[src/rtl/regfile_pkg.sv]
// regfile_pkg: shared defaults and helpers for the regfile_sb register file.
//   DATA_W_DEF / NREGS_DEF : default data width and register count.
//   byte_merge(old, new, be): per-byte merge; lane k takes new when be[k]=1.
//     It works on a fixed maximum width. Callers zero-extend their operands
//     and truncate the result, so DATA_W must not exceed MERGE_W.
// Optional feature macro used by the block: REGFILE_BYPASS_EN.
package regfile_pkg;

  localparam int DATA_W_DEF = 32;
  localparam int NREGS_DEF  = 32;

  localparam int MERGE_W    = 512;
  localparam int MERGE_BE_W = MERGE_W / 8;

  function automatic logic [MERGE_W-1:0] byte_merge(
    input logic [MERGE_W-1:0]    old_val,
    input logic [MERGE_W-1:0]    new_val,
    input logic [MERGE_BE_W-1:0] be
  );
    logic [MERGE_W-1:0] res;
    res = old_val;
    for (int k = 0; k < MERGE_BE_W; k++) begin
      if (be[k]) res[k*8 +: 8] = new_val[k*8 +: 8];
    end
    return res;
  endfunction

endpackage

[src/rtl/regfile_scoreboard.sv]
// regfile_scoreboard: per-register pending bits for regfile_sb.
// Ports:
//   clk, rst            : clock, async active-high reset
//   wr_en, wr_addr      : write-back port (a write clears the pending bit)
//   rsv_en, rsv_addr    : reservation request (sets the pending bit)
//   rd_addr_a/b         : read addresses for the busy lookups
//   busy_a/b            : read register has a pending write
//   rsv_stall           : reservation refused this cycle
//   pend_cnt            : registered popcount of the pending bits
// Macro REGFILE_BYPASS_EN: a read port whose address is being written this
// cycle reports busy=0, even if the same cycle re-reserves that register.
module regfile_scoreboard #(
  parameter  int NREGS  = 32,
  localparam int ADDR_W = $clog2(NREGS),
  localparam int CNT_W  = $clog2(NREGS + 1)
) (
  input  logic              clk,
  input  logic              rst,
  input  logic              wr_en,
  input  logic [ADDR_W-1:0] wr_addr,
  input  logic              rsv_en,
  input  logic [ADDR_W-1:0] rsv_addr,
  input  logic [ADDR_W-1:0] rd_addr_a,
  input  logic [ADDR_W-1:0] rd_addr_b,
  output logic              busy_a,
  output logic              busy_b,
  output logic              rsv_stall,
  output logic [CNT_W-1:0]  pend_cnt
);

  logic [NREGS-1:0] pending_q, pending_d;
  logic [CNT_W-1:0] pend_cnt_q, pend_cnt_d;
  logic             wr_act;
  logic             rsv_act;

  assign wr_act = wr_en && (wr_addr != '0);

  // A write to the same register releases the old reservation in this same
  // cycle, so the new reservation is accepted rather than stalled.
  assign rsv_stall = rsv_en && (rsv_addr != '0) && pending_q[rsv_addr] &&
                     !(wr_en && (wr_addr == rsv_addr));
  assign rsv_act   = rsv_en && (rsv_addr != '0) && !rsv_stall;

  always_comb begin
    pending_d = pending_q;
    // Clear first, then set: a same-cycle reservation wins over the write.
    if (wr_act)  pending_d[wr_addr]  = 1'b0;
    if (rsv_act) pending_d[rsv_addr] = 1'b1;
    pending_d[0] = 1'b0;

    pend_cnt_d = '0;
    for (int i = 1; i < NREGS; i++) begin
      pend_cnt_d = pend_cnt_d + CNT_W'(pending_d[i]);
    end
  end

  always_ff @(posedge clk or posedge rst) begin
    if (rst) begin
      pending_q  <= '0;
      pend_cnt_q <= '0;
    end else begin
      pending_q  <= pending_d;
      pend_cnt_q <= pend_cnt_d;
    end
  end

  always_comb begin
    busy_a = (rd_addr_a != '0) && pending_q[rd_addr_a];
    busy_b = (rd_addr_b != '0) && pending_q[rd_addr_b];
`ifdef REGFILE_BYPASS_EN
    if (wr_act && (wr_addr == rd_addr_a)) busy_a = 1'b0;
    if (wr_act && (wr_addr == rd_addr_b)) busy_b = 1'b0;
`endif
  end

  assign pend_cnt = pend_cnt_q;

endmodule

[src/rtl/regfile_sb.sv]
// regfile_sb: register file with byte-enabled write-back and a pending-write
// scoreboard. Register 0 is hard-wired to zero.
// Ports:
//   clk, rst                     : clock, async active-high reset
//   rd_addr_a/b -> rd_data_a/b   : combinational read ports
//   busy_a/b                     : read register has a pending write
//   wr_en, wr_addr, wr_data, wr_be : write-back port (byte enables)
//   rsv_en, rsv_addr             : reserve a destination register
//   rsv_stall                    : reservation refused this cycle
//   pend_cnt                     : count of pending registers
// Macro REGFILE_BYPASS_EN: a read of the register being written this cycle
// returns the byte-merged new value instead of the stored value.
module regfile_sb
  import regfile_pkg::*;
#(
  parameter  int DATA_W = DATA_W_DEF,
  parameter  int NREGS  = NREGS_DEF,
  localparam int ADDR_W = $clog2(NREGS),
  localparam int BE_W   = DATA_W / 8,
  localparam int CNT_W  = $clog2(NREGS + 1)
) (
  input  logic              clk,
  input  logic              rst,
  input  logic [ADDR_W-1:0] rd_addr_a,
  input  logic [ADDR_W-1:0] rd_addr_b,
  output logic [DATA_W-1:0] rd_data_a,
  output logic [DATA_W-1:0] rd_data_b,
  output logic              busy_a,
  output logic              busy_b,
  input  logic              wr_en,
  input  logic [ADDR_W-1:0] wr_addr,
  input  logic [DATA_W-1:0] wr_data,
  input  logic [BE_W-1:0]   wr_be,
  input  logic              rsv_en,
  input  logic [ADDR_W-1:0] rsv_addr,
  output logic              rsv_stall,
  output logic [CNT_W-1:0]  pend_cnt
);

  logic [DATA_W-1:0] mem_q [NREGS];
  logic [DATA_W-1:0] mem_d [NREGS];
  logic              wr_act;
  logic [DATA_W-1:0] wr_merged;

  assign wr_act    = wr_en && (wr_addr != '0);
  assign wr_merged = DATA_W'(byte_merge(MERGE_W'(mem_q[wr_addr]),
                                        MERGE_W'(wr_data),
                                        MERGE_BE_W'(wr_be)));

  always_comb begin
    mem_d = mem_q;
    if (wr_act) mem_d[wr_addr] = wr_merged;
  end

  // Entry 0 is never written, so it stays at its reset value of zero.
  always_ff @(posedge clk or posedge rst) begin
    if (rst) begin
      for (int i = 0; i < NREGS; i++) mem_q[i] <= '0;
    end else begin
      for (int i = 0; i < NREGS; i++) mem_q[i] <= mem_d[i];
    end
  end

  always_comb begin
    rd_data_a = mem_q[rd_addr_a];
    rd_data_b = mem_q[rd_addr_b];
`ifdef REGFILE_BYPASS_EN
    // Writes are ignored during reset, so they are not forwarded either.
    if (!rst && wr_act && (wr_addr == rd_addr_a)) rd_data_a = wr_merged;
    if (!rst && wr_act && (wr_addr == rd_addr_b)) rd_data_b = wr_merged;
`endif
  end

  regfile_scoreboard #(
    .NREGS (NREGS)
  ) u_scoreboard (
    .clk       (clk),
    .rst       (rst),
    .wr_en     (wr_en),
    .wr_addr   (wr_addr),
    .rsv_en    (rsv_en),
    .rsv_addr  (rsv_addr),
    .rd_addr_a (rd_addr_a),
    .rd_addr_b (rd_addr_b),
    .busy_a    (busy_a),
    .busy_b    (busy_b),
    .rsv_stall (rsv_stall),
    .pend_cnt  (pend_cnt)
  );

endmodule

[config.mk]
export PLATFORM = ihp-sg13g2
export DESIGN_NAME = regfile_sb
export DESIGN_NICKNAME = d
export VERILOG_FILES = /design/src/rtl/regfile_pkg.sv /design/src/rtl/regfile_scoreboard.sv /design/src/rtl/regfile_sb.sv
export SDC_FILE = /design/constraint.sdc
export NUM_CORES = 2
export LEC_CHECK = 0
export ABC_AREA = 0
export ABC_CLOCK_PERIOD_IN_PS = 24400
export BUFFER_PORTS_ARGS = -buffer_cell sg13g2_buf_4
export CAP_MARGIN = 15
export CORE_MARGIN = 25
export CORE_UTILIZATION = 63
export CTS_CLUSTER_DIAMETER = 50
export CTS_CLUSTER_SIZE = 8
export DETAILED_ROUTE_END_ITERATION = 8
export PLACE_DENSITY = 0.87
export SYNTH_ARGS = -nofsm -noshare
export SYNTH_HDL_FRONTEND = slang
export SYNTH_SLANG_ARGS = --single-unit
[constraint.sdc]
create_clock -name clk -period 24.4 [get_ports clk]
set_clock_uncertainty 0.05 [all_clocks]
set_input_delay 4.88 -clock clk [delete_from_list [all_inputs] [get_ports clk]]
set_output_delay 4.88 -clock clk [all_outputs]
set_load 0.02 [all_outputs]
==> flow_metrics.py <==
metrics = {
    "pwr": {
        "pwr-share-seq": 0.481,
        "p_int_uw": 4700,
        "switching_power_uw": 1530,
        "comb_power_share": 0.197,
        "ir_worst_vdd_mv": 1.82,
        "clkPwrFrac": 0.322,
        "power.density_mw_per_mm2": 47.5,
        "power_leakage_uw": 4.58,
        "power_uw": 6230,
        "p_sw_frac": 0.245,
    },
    "synthesis": {
        "synth_nets": 5756,
        "synth_top_area_cell": "dfrbpq_1",
        "ys_warn_count": 1,
        "ys_seq_area_frac": 0.428,
        "postSynthCellCount": 5696,
        "synth.avg_cell_area_um2": 20.6,
        "synthesis.area_mm2": 0.118,
        "ys_ff_latch": 1028,
        "synth_top_area_share": 0.428,
        "synth-main-ff-cell": "dfrbpq_1",
        "synth_cell_types": 40,
        "synthTopCellsByArea": "dfrbpq_1 (43%), mux4_1 (27%), o21ai_1 (7.7%)",
    },
    "detailed_routing": {
        "drt_iter0_drc": 8116,
        "antenna_left": 0,
        "routedWlPerCell_um": 54.3,
        "drc": 0,
        "num_vias": 60300,
        "vias_per_cell": 9.50,
        "finalWirelength_mm": 345,
        "firstDrtPassIters": 7,
    },
    "worst_setup_path": {
        "critPathCaptureType": "primary output",
        "critPathCapture": "rd_data_a[27]",
        "ff2ff_path_depth": 19,
        "rr_startpoint": "u_scoreboard.pending_q[10]$_DFF_PP0_",
        "path_cells": "buf_4 > buf_1 > buf_1 > buf_1 > buf_1 > buf_1 > buf_1 > buf_1 > buf_1 > buf_1 > mux2_1 > a22oi_1 > inv_1 > mux4_1 > mux2_1 > buf_4",
        "critPathMostFrequentCell": "buf_1",
        "worstReg2RegEnd": "u_scoreboard.pend_cnt[4]$_DFF_PP0_",
        "arrival_ns": 8.41,
        "crit_path_start": "rd_addr_a[2]",
        "rrSetupSlack_ns": 20.07,
        "cp_slowest_cell": "buf_1",
        "cp-start-kind": "input port",
        "critPathMaxFanout": 8,
        "crit_required_ns": 19.47,
        "path_class": "in2out",
        "max_stage_delay_ns": 0.38,
    },
    "cells_and_area": {
        "multi_input_area_mm2": 0.0605,
        "final_core_util": 0.712,
        "drive_gt1_frac": 0.0635,
        "finalNetCount": 6327,
        "final-seq-area_mm2": 0.0504,
        "antennaDiodeCount": 0,
        "mostFrequentLayoutCell": "dfrbpq_1",
        "area_growth_pct": 11.6,
        "fin_area_mm2": 0.131,
        "fill_cells": 6457,
        "final_cell_mix": "dfrbpq_1 (1,028), o21ai_1 (998), nand2_1 (995)",
    },
    "floorplanning": {
        "die_area_mm2": 0.232,
        "rows": 113,
        "coreArea_mm2": 0.184,
        "io_pins": 133,
        "dieWidth_um": 482,
        "start_util": 0.638,
        "num_tap_cells": 0,
        "die_h_um": 482,
    },
    "placed_design": {
        "port_buffers": 131,
        "place.gp.congestion": 0.548,
        "dp_hpwl_mm": 231,
        "placed_area_mm2": 0.121,
    },
    "sta": {
        "relSlewSlack": 0.556,
        "drv_slew": 0,
        "worstMarginPinSlew_ns": 1.11,
        "drv_fanout": 1,
        "setup_viol": 0,
        "clock.fmax_ghz": 0.0749,
        "hold_violations": 0,
        "fin_crit_sh": 0.547,
        "fin_crit_ns": 13.34,
        "rsz0062_at_grt": "no",
        "tns_ns": 0,
        "fin_hold_ws_ns": 0.262,
    },
    "run": {
        "drv_cap": 0,
    },
    "status": {
        "outcome": "complete, but fails checks",
        "violations": "fanout limit",
    },
    "cts": {
        "ctsRootBufferMaster": "buf_16",
        "clkTransAtPathRegs_ns": 0.02,
        "clock_sinks": 1028,
        "postCtsResizedCells": 0,
        "cts_buffer_depth": 4,
        "tritoncts": "done",
        "htreeDepth": 5,
        "cts_setup_buffers": 0,
        "hold_buffers": 0,
        "cts_made_buffers": 203,
        "clk_latency_ns": 0.43,
    },
    "global_routing": {
        "grt_pass1_wl_mm": 493,
        "grt_pass1_vias": 55700,
        "grt_max_degree": 17,
        "globalRouteOverflowTotal": 0,
        "antenna_found_initial": 0,
        "track_usage": 0.185,
    },
    "min_path": {
        "holdCritPathClass": "reg2reg",
    },
}
registers in the layout (all words and copies together) (netlist names):
register	cells
mem_q	992
u_scoreboard.pend_cnt	5
u_scoreboard.pending_q	31
synthesized netlist by cell type, types with 27 or more instances:
| cell type | n |
|---|---|
| dfrbpq_1 | 1028 |
| o21ai_1 | 998 |
| nand2_1 | 995 |
| mux4_1 | 822 |
| buf_1 | 637 |
| mux2_1 | 314 |
| a22oi_1 | 156 |
| inv_1 | 107 |
| nor2_1 | 81 |
| a21oi_1 | 61 |
| a221oi_1 | 54 |
| buf_2 | 48 |
| buf_4 | 45 |
| nand3_1 | 43 |
| nand2b_1 | 39 |
| and2_1 | 35 |
| a21o_1 | 31 |
| xnor2_1 | 29 |
| nor3_1 | 27 |
critical path, delay by kind of cell:
kind | cells | cell delay, ns
buf+inv | 12 | 2.85
mux | 3 | 0.57
compound gates | 1 | 0.09
cell type report:
| type | count | share of cell area |
|---|---|---|
| Clock buffer | 237 | 0.0791 |
| Clock inverter | 48 | 0.00253 |
| Inverter | 109 | 0.00455 |
| Multi-Input combinational cell | 3811 | 0.461 |
| Sequential cell | 1028 | 0.384 |
| Tie cell | 1 | 0.0000553 |
| Timing Repair Buffer | 1113 | 0.0688 |
power by group through the flow:
stage / logic (µW) / clock network [µW] / registers, µW
floorplan: 952 / 0 / 3030
global placement: 1100 / 0 / 2950
detailed placement: 1150 / 0 / 2970
CTS: 1200 / 1980 / 2980
global route: 1300 / 2050 / 3010
finish: 1230 / 2000 / 3000
worst min-delay path by stage:
stage,startpoint,to,cells after the start
2_1_floorplan,mem_q[223]$_DFFE_PP0P_,mem_q[223]$_DFFE_PP0P_,2
3_3_place_gp,mem_q[240]$_DFFE_PP0P_,mem_q[240]$_DFFE_PP0P_,2
3_5_place_dp,mem_q[913]$_DFFE_PP0P_,mem_q[913]$_DFFE_PP0P_,2
4_1_cts,mem_q[947]$_DFFE_PP0P_,mem_q[947]$_DFFE_PP0P_,2
5_1_grt,mem_q[20]$_DFFE_PP0P_,mem_q[20]$_DFFE_PP0P_,2
6_report,mem_q[952]$_DFFE_PP0P_,mem_q[952]$_DFFE_PP0P_,2
cell families (layout without fill, tap and decap cells):
group	count (synthesis)	after routing	synth area share
AO/OA/AOI/OAI	1301	1301	0.106
XOR/XNOR	42	42	0.00518
AND/OR/NAND/NOR	1332	1332	0.0884
other	1	1	0.0000617
buffers and inverters	856	1507	0.0572
flip-flops	1028	1028	0.428
multiplexers	1136	1136	0.315
per-stage QoR:
step	setup WS, ns	cells
floorplan	2.05	5696
global placement	11.38	6062
detailed placement	11.30	6062
CTS	11.22	6347
global route	11.00	6347
finish	11.06	6347
routing by layer:
metal / GRT usage / part of all wire / vias to the layer above / routed length [µm]
Metal1: - / - / 24100 / -
Metal2: 0.432 / 0.41 / 28900 / 141000
Metal3: 0.273 / 0.41 / 6747 / 141000
Metal4: 0.0505 / 0.16 / 538 / 56300
Metal5: 0.00486 / 0.017 / - / 5940
No activity file was read; power rests on OpenSTA's default activity.
